<file path="src/rtl/dmem_arb_pkg.sv">
// Shared types and constants for the data-memory arbiter.
// No logic; imported by the arbiter top and its grant sub-module.
package dmem_arb_pkg;

    typedef enum logic {
        ST_INIT = 1'b0,
        ST_RUN  = 1'b1
    } state_t;

    localparam int PORT_CORE   = 0;
    localparam int PORT_HOST   = 1;
    localparam int DMEM_AW_DEF = 32;
    localparam int DMEM_DW_DEF = 32;

endpackage

</file>
<file path="src/rtl/data_mem_arbiter_rr_arb2.sv">
// Two-request grant logic; DMEM_ARB_RR_EN selects round-robin, else port 0 wins ties.
// Latency: combinational grant; the last_grant register updates on contended handshakes.
// Backpressure: a loser simply sees no grant and retries while its request is held.
module rr_arb2
    import dmem_arb_pkg::*;
(
`ifdef DMEM_ARB_RR_EN
    input  logic       clk,
    input  logic       rst_n,
`endif
    input  logic       en,
    input  logic [1:0] req,
    output logic [1:0] gnt
);

    logic contended;

    assign contended = req[0] && req[1];

`ifdef DMEM_ARB_RR_EN
    logic last_grant;

    // Every granted request handshakes in the same cycle, so a contended cycle is a contended handshake.
    always_ff @(posedge clk) begin
        if (!rst_n) begin
            last_grant <= 1'(PORT_CORE);
        end else if (en && contended) begin
            last_grant <= ~last_grant;
        end
    end

    always_comb begin
        gnt = 2'b00;
        if (en) begin
            if (contended) begin
                gnt = last_grant ? 2'b01 : 2'b10;
            end else begin
                gnt = req;
            end
        end
    end
`else
    always_comb begin
        gnt = 2'b00;
        if (en) begin
            if (contended) begin
                gnt = 2'b01;
            end else begin
                gnt = req;
            end
        end
    end
`endif

endmodule

</file>
<file path="src/rtl/data_mem_arbiter.sv">
// Shares the single-port data memory between core (port 0) and host (port 1); DMEM_ARB_RR_EN picks round-robin.
// Latency: request drives memory combinationally; response rvalid/rdata one cycle after handshake.
// Backpressure: at most one grant per cycle; the loser holds its request until ready.
module data_mem_arbiter
    import dmem_arb_pkg::*;
#(
    parameter int AW = DMEM_AW_DEF,
    parameter int DW = DMEM_DW_DEF
) (
    input  logic          clk,
    input  logic          rst_n,

    input  logic          m0_req_valid,
    output logic          m0_req_ready,
    input  logic          m0_we,
    input  logic [AW-1:0] m0_addr,
    input  logic [DW-1:0] m0_wdata,
    output logic          m0_rvalid,
    output logic [DW-1:0] m0_rdata,

    input  logic          m1_req_valid,
    output logic          m1_req_ready,
    input  logic          m1_we,
    input  logic [AW-1:0] m1_addr,
    input  logic [DW-1:0] m1_wdata,
    output logic          m1_rvalid,
    output logic [DW-1:0] m1_rdata,

    output logic          mem_rst,
    output logic          mem_we,
    output logic [AW-1:0] mem_addr,
    output logic [DW-1:0] mem_din,
    input  logic [DW-1:0] mem_dout
);

    state_t        state, state_nxt;
    logic          run;
    logic [1:0]    gnt;
    logic          hs;
    logic          sel;
    logic          we_sel;
    logic [AW-1:0] addr_sel;
    logic [DW-1:0] din_sel;

    logic [AW-1:0] addr_hold;
    logic [DW-1:0] din_hold;
    logic          resp_valid;
    logic          resp_port;
    logic          resp_is_read;

    // FSM: state register
    always_ff @(posedge clk) begin
        if (!rst_n) begin
            state <= ST_INIT;
        end else begin
            state <= state_nxt;
        end
    end

    // FSM: next state
    always_comb begin
        state_nxt = state;
        case (state)
            ST_INIT: state_nxt = ST_RUN;
            ST_RUN:  state_nxt = ST_RUN;
            default: state_nxt = ST_INIT;
        endcase
    end

    // FSM: outputs
    always_comb begin
        run     = 1'b0;
        mem_rst = 1'b1;
        case (state)
            ST_RUN: begin
                run     = 1'b1;
                mem_rst = !rst_n;
            end
            default: begin
                run     = 1'b0;
                mem_rst = 1'b1;
            end
        endcase
    end

    rr_arb2 u_arb (
`ifdef DMEM_ARB_RR_EN
        .clk   (clk),
        .rst_n (rst_n),
`endif
        .en    (run),
        .req   ({m1_req_valid, m0_req_valid}),
        .gnt   (gnt)
    );

    assign m0_req_ready = gnt[PORT_CORE];
    assign m1_req_ready = gnt[PORT_HOST];
    assign hs           = |gnt;
    assign sel          = gnt[PORT_HOST];

    always_comb begin
        we_sel   = m0_we;
        addr_sel = m0_addr;
        din_sel  = m0_wdata;
        if (sel) begin
            we_sel   = m1_we;
            addr_sel = m1_addr;
            din_sel  = m1_wdata;
        end
    end

    // Idle cycles replay the last granted address so the memory output stays put.
    assign mem_we   = hs && we_sel;
    assign mem_addr = hs ? addr_sel : addr_hold;
    assign mem_din  = hs ? din_sel  : din_hold;

    always_ff @(posedge clk) begin
        if (!rst_n) begin
            addr_hold    <= '0;
            din_hold     <= '0;
            resp_valid   <= 1'b0;
            resp_port    <= 1'(PORT_CORE);
            resp_is_read <= 1'b0;
        end else begin
            resp_valid <= hs;
            if (hs) begin
                addr_hold    <= addr_sel;
                din_hold     <= din_sel;
                resp_port    <= sel;
                resp_is_read <= !we_sel;
            end
        end
    end

    assign m0_rvalid = resp_valid && (resp_port == 1'(PORT_CORE));
    assign m1_rvalid = resp_valid && (resp_port == 1'(PORT_HOST));
    assign m0_rdata  = (m0_rvalid && resp_is_read) ? mem_dout : '0;
    assign m1_rdata  = (m1_rvalid && resp_is_read) ? mem_dout : '0;

endmodule

</file>
<file path="config.mk">
export PLATFORM = ihp-sg13g2
export DESIGN_NAME = data_mem_arbiter
export DESIGN_NICKNAME = d
export VERILOG_FILES = /design/src/rtl/dmem_arb_pkg.sv /design/src/rtl/data_mem_arbiter_rr_arb2.sv /design/src/rtl/data_mem_arbiter.sv
export SDC_FILE = /design/constraint.sdc
export NUM_CORES = 1
export LEC_CHECK = 0
export BUFFER_PORTS_ARGS = -buffer_cell sg13g2_buf_2
export CORE_MARGIN = 17
export CORE_UTILIZATION = 50
export CTS_BUF_LIST = sg13g2_buf_8
export DETAILED_ROUTE_END_ITERATION = 6
export GPL_TIMING_DRIVEN = 0
export PLACE_DENSITY = 0.9
export REMOVE_ABC_BUFFERS = 1
export SYNTH_ARGS = -nofsm -noshare
export SYNTH_HDL_FRONTEND = slang
export SYNTH_SLANG_ARGS = --single-unit
</file>
<file path="constraint.sdc">
create_clock -name clk -period 1.96 [get_ports clk]
set_input_delay 0.294 -clock clk [delete_from_list [all_inputs] [get_ports clk]]
set_output_delay 0.294 -clock clk [all_outputs]
set_load 0.005 [all_outputs]
</file>
==> results of run 1 <==
==> cells by family (layout without fill, tap and decap cells) <==
group	Yosys count	count (layout)	synth area share, %
AO/OA/AOI/OAI	196	196	28.73
AND/OR/NAND/NOR	141	141	16.43
buffers and inverters	128	489	12.14
flip-flops	68	68	42.61
other	1	68	0.09284
==> synth_stat cells <==
library cell / number / area share (%)
buf_8: 4 / 1.2
nand2b_2: 1 / 0.19
inv_1: 69 / 4.8
and2_1: 67 / 7.8
tiehi: 1 / 0.093
and3_2: 1 / 0.16
a22oi_1: 64 / 8.9
nand2_1: 2 / 0.19
nor3_1: 1 / 0.12
buf_2: 12 / 1.4
a221oi_1: 65 / 12
o21ai_1: 66 / 7.7
a21oi_1: 1 / 0.12
buf_1: 35 / 3.2
dfrbpq_1: 68 / 43
buf_4: 8 / 1.5
nor3_2: 1 / 0.21
nand2b_1: 64 / 7.4
nor2_1: 4 / 0.37
==> per-stage QoR <==
stage / total power, W / util [%] / TNS [ns]
2_1_floorplan: 0.002312 / - / -307.92
3_5_place_dp: 0.002647 / 74.00 / -13.15
4_1_cts: 0.003697 / 77.16 / 0
3_3_place_gp: 0.002621 / 69.46 / -501.19
5_1_grt: 0.003836 / 77.20 / 0
6_report: 0.003690 / 77.20 / 0
==> routing by layer <==
layer	GRT usage (%)	up-vias	part of all wire (%)
Metal1	-	2724	-
Metal2	32.67	2443	50
Metal3	20.54	170	46
Metal4	0.3908	0	3.7
Metal5	0	-	0
==> layout make-up <==
cell class / instances / area, um2 / area share (%)
Multi-Input combinational cell: 337 / 3533 / 30.43
Timing Repair Buffer: 391 / 3409 / 29.37
Sequential cell: 68 / 3331 / 28.70
Tie cell: 68 / 493.5 / 4.251
Clock buffer: 17 / 401.0 / 3.454
Inverter: 69 / 375.6 / 3.235
Clock inverter: 12 / 65.32 / 0.5627
==> report_power, final <==
group          internal, W  switching [W]
sequential         0.00200      0.0000186
combinational     0.000297       0.000332
clock             0.000648       0.000397
==> state kept, by name (all words and copies together), names as in the netlist <==
| signal | flops |
|---|---|
| addr_hold | 32 |
| din_hold | 32 |
| resp_is_read | 1 |
| resp_port | 1 |
| resp_valid | 1 |
| state | 1 |
==> critical path, stage by stage, from the launching register on <==
cell and delay (ns):
dfrbpq_1 0.21, buf_1 0.12, buf_2 0.14, o21ai_1 0.11, buf_2 0.12, buf_1 0.11, buf_1 0.13, buf_2 0.14
a22oi_1 0.12, buf_2 0.11
==> path summary, 6_finish.rpt <==
path / endpoint / cells past startpoint / slack (ns)
setup / recovery: mem_addr[23] / 9 / 0.15
hold / removal: state / 1 / 0.18
setup reg to reg: din_hold[0] / 8 / 0.56
hold reg to reg: din_hold[4] / 2 / 0.31
==> timing repair <==
item / CTS / global route
cloned: 0 / 0
resized for setup: 13 / 3
setup endpoints to repair: 66 / 23
==> out/metrics.cfg, run 1 <==
[detailed_routing]
routedWlPerCell_um=26.14
ant_nets=0
drc_errors=0
routed_wl_um=25150
metal2_length_um=12660
dr.pass1.iters=4
via_per_inst=5.548
drtIter0Drc=362
via_count=5337
wl_metal4_um=942
wl_metal3_um=11550

[sta]
worst_slack_ns=0.1464
worst_slew_pin_slew_ns=0.1966
finalSetupViolCount=0
fmax_mhz=551.4
finalCritPeriodShare_pct=92.53
hold_violations=0
drv_fanout=1
rsz0062_at_grt=false
period_needed_ns=1.814
slew_viol_final=0
maxSlewHeadroom_pct=92.16
hold_ws_ns=0.1767
fin_skew_ns=0.003538

[run_status]
violations=fanout limit
status=complete, but fails checks

[clocking]
path_clk_slew_ns=0.03
cts-htree-levels=4
clock-root-buffer=buf_8
cts_tree=done
clkSinkCount=68
postCtsSetupBuffers=0
clock_latency_ns=0.22
ctsHoldBuffers=0
clock_path_buffers=2
cts_buffers=17

[worst_setup_path]
crit_path_start_kind=flip-flop
worstSetupEndpointType=output port
worstSetupPathType=flip-flop to output port
crit_path_max_fanout=8
worstPathArrival_ns=1.52
cp.required_ns=1.67
reg2reg_from=state
cp-startpoint=state

[pwr]
irDropWorstVdd_mv=6.360
p_leak_nw=300.9
power_density_nw_per_um2=317.9

[synthesis]
synth-seq-cells=68
ys_seq_area_share_pct=42.61
synth.distinct_cells=19
synth.avg_cell_area_um2=14.64
synthCells=534
ys_warn_count=1
synth_area_um2=7820

[finish]
final_cell_mix=buf_2 (315), inv_1 (81), buf_1 (76)
fillerInstances=681
antenna_cells=0
final_common_cell=buf_2
fin_nets=1118
synthToLayoutAreaGrowth_pct=48.45
drive_above_1_share_pct=34.82
fin_area_um2=11610
final_cell_count_no_fill=962

[global_routing]
grt_pass1_wl_um=38120
track_usage_pct=13.03
grt_max_degree=17
grt_overflow_total=0
first_global_vias=5399
grt_antenna_before_repair=0

[floorplan]
core_um2=15040
start_util_pct=52.00
die-area_um2=25300
io_pins=300
die_w_um=159.1
nWellTaps=0
num_rows=32
die_height_um=159.1

[min_path]
hp-start=rst_n
hold_class=input pin to flip-flop

[flow_run]
cap_viol_max_count=0

[place]
hpwl_um=21430
place_congestion=0.6287
dp.cells=935
portBuffers=299
post-place-ws_ns=-0.2923
place_area_um2=11130

Note: power is estimated with default switching activity, not from simulation.
==> inputs of run 2 (changes only) <==
PLACE_DENSITY = not set   (was 0.9)
PLACE_DENSITY_LB_ADDON = 0.1   (was not set)
==> out/metrics.cfg, run 2 (same netlist as run 1, synthesis figures left out) <==
[finish]
final_cell_count_no_fill=957  ; -0.52%
final_cell_mix=buf_2 (308), inv_1 (81), buf_1 (72)
reg_top3=addr_hold: 32 flops, din_hold: 32 flops
synthToLayoutAreaGrowth_pct=48.52  ; about the same
drive_above_1_share_pct=35.01  ; +0.18 points
fin_nets=1113  ; -0.45%
antenna_cells=0  ; unchanged
fillerInstances=710  ; +4.3%
final_common_cell=buf_2

[min_path]
hold_class=input pin to flip-flop

[detailed_routing]
routed.top_layer=Metal4
ant_nets=0  ; unchanged
routedWlPerCell_um=26.62  ; +1.8%
via_count=5361  ; +0.45%
wl_metal4_um=906  ; -3.8%
metal2_length_um=14470  ; +14%
drc_errors=0  ; unchanged
drtIter0Drc=406  ; +12%
routed_wl_um=25470  ; +1.3%
wl_metal3_um=10100  ; -13%
dr.pass1.iters=4  ; unchanged
via_per_inst=5.602  ; +0.97%

[floorplan]
core_um2=15040  ; unchanged
die_height_um=159.1  ; unchanged
io_pins=300  ; unchanged
die-area_um2=25300  ; unchanged
nWellTaps=0  ; unchanged
die_w_um=159.1  ; unchanged
start_util_pct=52.00  ; unchanged
num_rows=32  ; unchanged

[worst_setup_path]
cp-endpoint=mem_addr[1]
reg2reg_from=state
cp-startpoint=m0_req_valid
worstSetupPathType=input pin to output port
cp.required_ns=1.67  ; about the same
path_common_cell=buf_4
crit_path_start_kind=input pin
path_cells=buf_4, buf_8, nand2b_2, buf_1, buf_4, buf_2, buf_4, o21ai_1, a22oi_1, buf_2
rrSetupSlack_ns=0.60  ; +0.04 ns
r2r_cells=7  ; -1
worstPathArrival_ns=1.52  ; about the same
worstSetupEndpointType=output port
crit_path_max_fanout=8  ; unchanged
crit_slowest_cell=buf_4
slowest_delay_ns=0.15  ; -0.06 ns
timing.rr.end=din_hold[0]

[global_routing]
track_usage_pct=13.16  ; +0.13 points
grt_max_degree=17  ; unchanged
grt_pass1_wl_um=38020  ; -0.24%
first_global_vias=5393  ; -0.11%
grt_antenna_before_repair=0  ; unchanged
grt_overflow_total=0  ; unchanged

[run_status]
status=complete, but fails checks
violations=fanout limit

[clocking]
path_clk_slew_ns=0.03  ; about the same
ctsHoldBuffers=0  ; unchanged
cts_tree=done
cts-htree-levels=4  ; unchanged
clkSinkCount=68  ; unchanged
clock_latency_ns=0.22  ; about the same
cts_buffers=17  ; unchanged
clock-root-buffer=buf_8
clock_path_buffers=2  ; unchanged

[flow_run]
cap_viol_max_count=0  ; unchanged

[pwr]
power_frac_seq_pct=54.6  ; about the same
power_density_nw_per_um2=318.3  ; +0.12%
swShare_pct=20.33  ; +0.074 points
p_int_w=0.002945  ; about the same
p_leak_nw=292.1  ; -2.9%
irDropWorstVdd_mv=23.39  ; +270%
pwr-share-comb_pct=17.0  ; about the same
clkPwrFrac_pct=28.5  ; +0.2 points
netSwitchingPower_w=0.0007515  ; +0.53%

[sta]
drv_fanout=1  ; unchanged
hold_violations=0  ; unchanged
slew_viol_final=0  ; unchanged
worst_slew_pin_slew_ns=0.1991  ; +0.002523 ns
fin_tns_setup_ns=0  ; unchanged
finalSetupViolCount=0  ; unchanged
fin_skew_ns=0.003682  ; +0.0001434 ns
period_needed_ns=1.815  ; +0.001358 ns
fmax_mhz=551.0  ; about the same
maxSlewHeadroom_pct=92.06  ; -0.10 points
rsz0062_at_grt=false
finalCritPeriodShare_pct=92.60  ; about the same

[place]
place_congestion=0.6230  ; -0.91%
dp.cells=931  ; -0.43%
hpwl_um=21520  ; +0.42%
portBuffers=299  ; unchanged

[run 2: changes by cell type in the layout (fill, tap and decap cells not counted)]
| cell | previous run | this run |
|---|---|---|
| buf_2 | 315 | 308 |
| buf_4 | 0 | 5 |
| buf_1 | 76 | 72 |
| buf_8 | 17 | 18 |
| dfrbpq_1 | 68 | 67 |
| dfrbpq_2 | 0 | 1 |
[run 2: per-stage QoR]
step / area (um2) / utilization [%] / total power (W) / setup WS [ns] / hold WS [ns]
final: 11610 / 77.23 / 0.003696 / 0.1450 / 0.1827
after global routing: 11610 / 77.23 / 0.003842 / 0.03820 / 0.1704
after CTS: 11570 / 76.97 / 0.003692 / 0.003636 / 0.1737
after detailed placement: 11100 / 73.81 / 0.002642 / -0.5279 / 0.2985
after global placement: 10450 / 69.46 / 0.002623 / -4.147 / 0.2963
after floorplan: 7733 / - / 0.002312 / -2.465 / 0.2860
[run 2: critical path, delay by kind of cell]
family                 cells  cell delay [ns]
buffers and inverters      7             0.91
AOI/OAI and AO/OA          2             0.22
and+or+nand+nor            1             0.09
[run 2: cell type report]
class | instances | area, um2 | share of cell area [%]
multi-input cells | 337 | 3533 | 30.42
repair buffers | 386 | 3413 | 29.39
flip-flops and latches | 68 | 3333 | 28.70
tie cells | 68 | 493.5 | 4.249
clock buffers | 17 | 401.0 | 3.453
inverters | 69 | 375.6 | 3.234
clock inverters | 12 | 65.32 | 0.5624
[run 2: layer usage]
metal	track usage [%]	vias up
Metal1	-	2713
Metal2	35.92	2482
Metal4	0.2309	0
Metal3	18.63	166
Metal5	0	-
[run 2: how the worst min path moves through the flow]
stage                 startpoint           end  slack (ns)  cells after the start
floorplan           din_hold[30]  din_hold[30]        0.29                      2
global placement     din_hold[4]   din_hold[4]        0.30                      2
detailed placement  din_hold[10]  din_hold[10]        0.30                      2
CTS                        rst_n         state        0.17                      1
global route               rst_n         state        0.17                      1
finish                     rst_n         state        0.18                      1
[run 2: power by group through the flow]
stage	sequential [W]	combinational (W)	clock, W
5_1_grt	0.00202	0.000690	0.00113
3_3_place_gp	0.00205	0.000572	0
6_report	0.00202	0.000627	0.00105
2_1_floorplan	0.00204	0.000271	0
4_1_cts	0.00202	0.000619	0.00106
3_5_place_dp	0.00203	0.000612	0
[run 2: timing repair]
item,4_1_cts,5_1_grt
setup endpoints to repair,80,49
setup buffers,0,0
resized for setup,11,12
==> inputs of run 3 (changes only) <==
CORE_ASPECT_RATIO = 0.75   (was not set)
CTS_CLUSTER_SIZE = 8   (was not set)
==> out/metrics.cfg, run 3 (same netlist as run 1, synthesis figures left out) <==
[clocking]
cts-htree-levels=4  ; unchanged
clock_latency_ns=0.23  ; about the same
clock-root-buffer=buf_8
cts_tree=done
path_clk_slew_ns=0.03  ; about the same
clock_path_buffers=2  ; unchanged
ctsHoldBuffers=0  ; unchanged
clkSinkCount=68  ; unchanged
cts_buffers=17  ; unchanged
postCtsSetupBuffers=0  ; unchanged

[floorplan]
io_pins=300  ; unchanged
die-area_um2=25390  ; +0.35%
nWellTaps=0  ; unchanged
die_height_um=142.3  ; -11%
num_rows=28  ; -13%
die_w_um=178.4  ; +12%
core_um2=15240  ; +1.4%
start_util_pct=51.31  ; -0.69 points

[min_path]
hp-start=rst_n
hold_class=input pin to flip-flop

[worst_setup_path]
worstPathArrival_ns=1.55  ; +0.03 ns
cp.required_ns=1.67  ; about the same
worstSetupPathType=input pin to output port
crit_path_start_kind=input pin
slowest_delay_ns=0.15  ; about the same
reg2reg_from=state
crit_slowest_cell=buf_4
path_common_cell=buf_2
path_cells=buf_2, buf_4, nand2b_2, buf_1, buf_4, buf_2, buf_2, o21ai_1, a22oi_1, buf_2
cp-startpoint=m0_req_valid
crit_path_max_fanout=8  ; unchanged
worstSetupEndpointType=output port

[global_routing]
track_usage_pct=12.50  ; -0.66 points
grt_antenna_before_repair=0  ; unchanged
grt_overflow_total=0  ; unchanged
first_global_vias=5358  ; -0.65%
grt_max_degree=17  ; unchanged
grt_pass1_wl_um=36310  ; -4.5%

[finish]
fillerInstances=699  ; -1.5%
drive_above_1_share_pct=35.66  ; +0.66 points
final_cell_mix=buf_2 (318), inv_1 (81), dfrbpq_1 (68), tiehi (68), and2_1 (67)
reg_top3=addr_hold: 32 flops, din_hold: 32 flops
antenna_cells=0  ; unchanged
fin_area_um2=11620  ; about the same
final_common_cell=buf_2
final_util_pct=76.25  ; -0.98 points
synthToLayoutAreaGrowth_pct=48.61  ; about the same
fin_nets=1115  ; +0.18%

[detailed_routing]
dr.pass1.iters=5  ; +1
drtIter0Drc=357  ; -12%
via_count=5347  ; -0.26%
routedWlPerCell_um=26.08  ; -2.0%
drc_errors=0  ; unchanged
via_per_inst=5.576  ; -0.47%
ant_nets=0  ; unchanged
routed_wl_um=25010  ; -1.8%

[run_status]
status=complete, but fails checks
violations=fanout limit

[pwr]
power_density_nw_per_um2=318.6  ; +0.11%
irDropWorstVdd_mv=5.828  ; -75%
p_leak_nw=312.3  ; +6.9%

[place]
post-place-ws_ns=-0.3391  ; +0.1887 ns
hpwl_um=21000  ; -2.4%
portBuffers=299  ; unchanged
place_area_um2=11100  ; unchanged
place_congestion=0.5602  ; -10%

[sta]
fmax_mhz=542.4  ; -1.6%
worst_slew_pin_slew_ns=0.2124  ; +0.01330 ns
worst_slack_ns=0.1164  ; -0.02863 ns
rsz0062_at_grt=false
drv_fanout=1  ; unchanged
finalSetupViolCount=0  ; unchanged
finalCritPeriodShare_pct=94.06  ; +1.5 points
fin_skew_ns=0.003716  ; +0.00003462 ns
fin_tns_setup_ns=0  ; unchanged
maxSlewHeadroom_pct=91.53  ; -0.53 points
hold_violations=0  ; unchanged
slew_viol_final=0  ; unchanged
period_needed_ns=1.844  ; +0.02863 ns

[flow_run]
cap_viol_max_count=0  ; unchanged

[run 3: cell types whose count changed in the layout (fill, tap and decap cells not counted)]
cell	previous run	this run
buf_2	308	318
buf_1	72	66
buf_4	5	4
buf_8	18	17
dfrbpq_1	67	68
dfrbpq_2	1	0
[run 3: power breakdown]
group | internal [W] | switching [W] | total (W)
sequential | 0.00200 | 0.0000181 | 0.00202
combinational | 0.000299 | 0.000333 | 0.000632
clock | 0.000648 | 0.000407 | 0.00106
total | 0.00294 | 0.000758 | 0.00370
[run 3: layer usage]
layer	GRT usage [%]	wire length (um)
Metal5	0	0
Metal2	32.09	13680
Metal3	19.22	10540
Metal4	0.2159	787
[run 3: cell type report]
type / count / area (um2) / share of cell area [%]
timing repair buffer: 388 / 3422 / 29.45
clock buffer: 17 / 401.0 / 3.450
sequential: 68 / 3331 / 28.67
clock inverter: 12 / 65.32 / 0.5621
multi-input combinational: 337 / 3533 / 30.40
tie: 68 / 493.5 / 4.247
inverter: 69 / 375.6 / 3.232
[run 3: path summary, 6_finish.rpt]
path,depth (start not counted),to,slack [ns]
max,10,mem_addr[26],0.12
min,1,state,0.18
max reg2reg,8,addr_hold[0],0.58
min reg2reg,2,addr_hold[25],0.31
[run 3: critical path, delay by kind of cell]
kind            cells  cell delay, ns
simple gates        1            0.09
buf+inv             7            0.93
compound gates      2            0.24
[run 3: metrics by stage]
step | cells | power (W) | hold WS (ns)
after floorplan | 542 | 0.002312 | 0.2860
final | 959 | 0.003703 | 0.1762
after CTS | 959 | 0.003697 | 0.1679
after global placement | 841 | 0.002625 | 0.2974
after global routing | 959 | 0.003838 | 0.1573
after detailed placement | 931 | 0.002643 | 0.3015
[run 3: what timing repair did]
| item | CTS | global route |
|---|---|---|
| hold endpoints to repair | 0 | 0 |
| gates resized for setup | 6 | 21 |
| pin swaps | 0 | 0 |
| endpoints found under the setup margin | 46 | 54 |
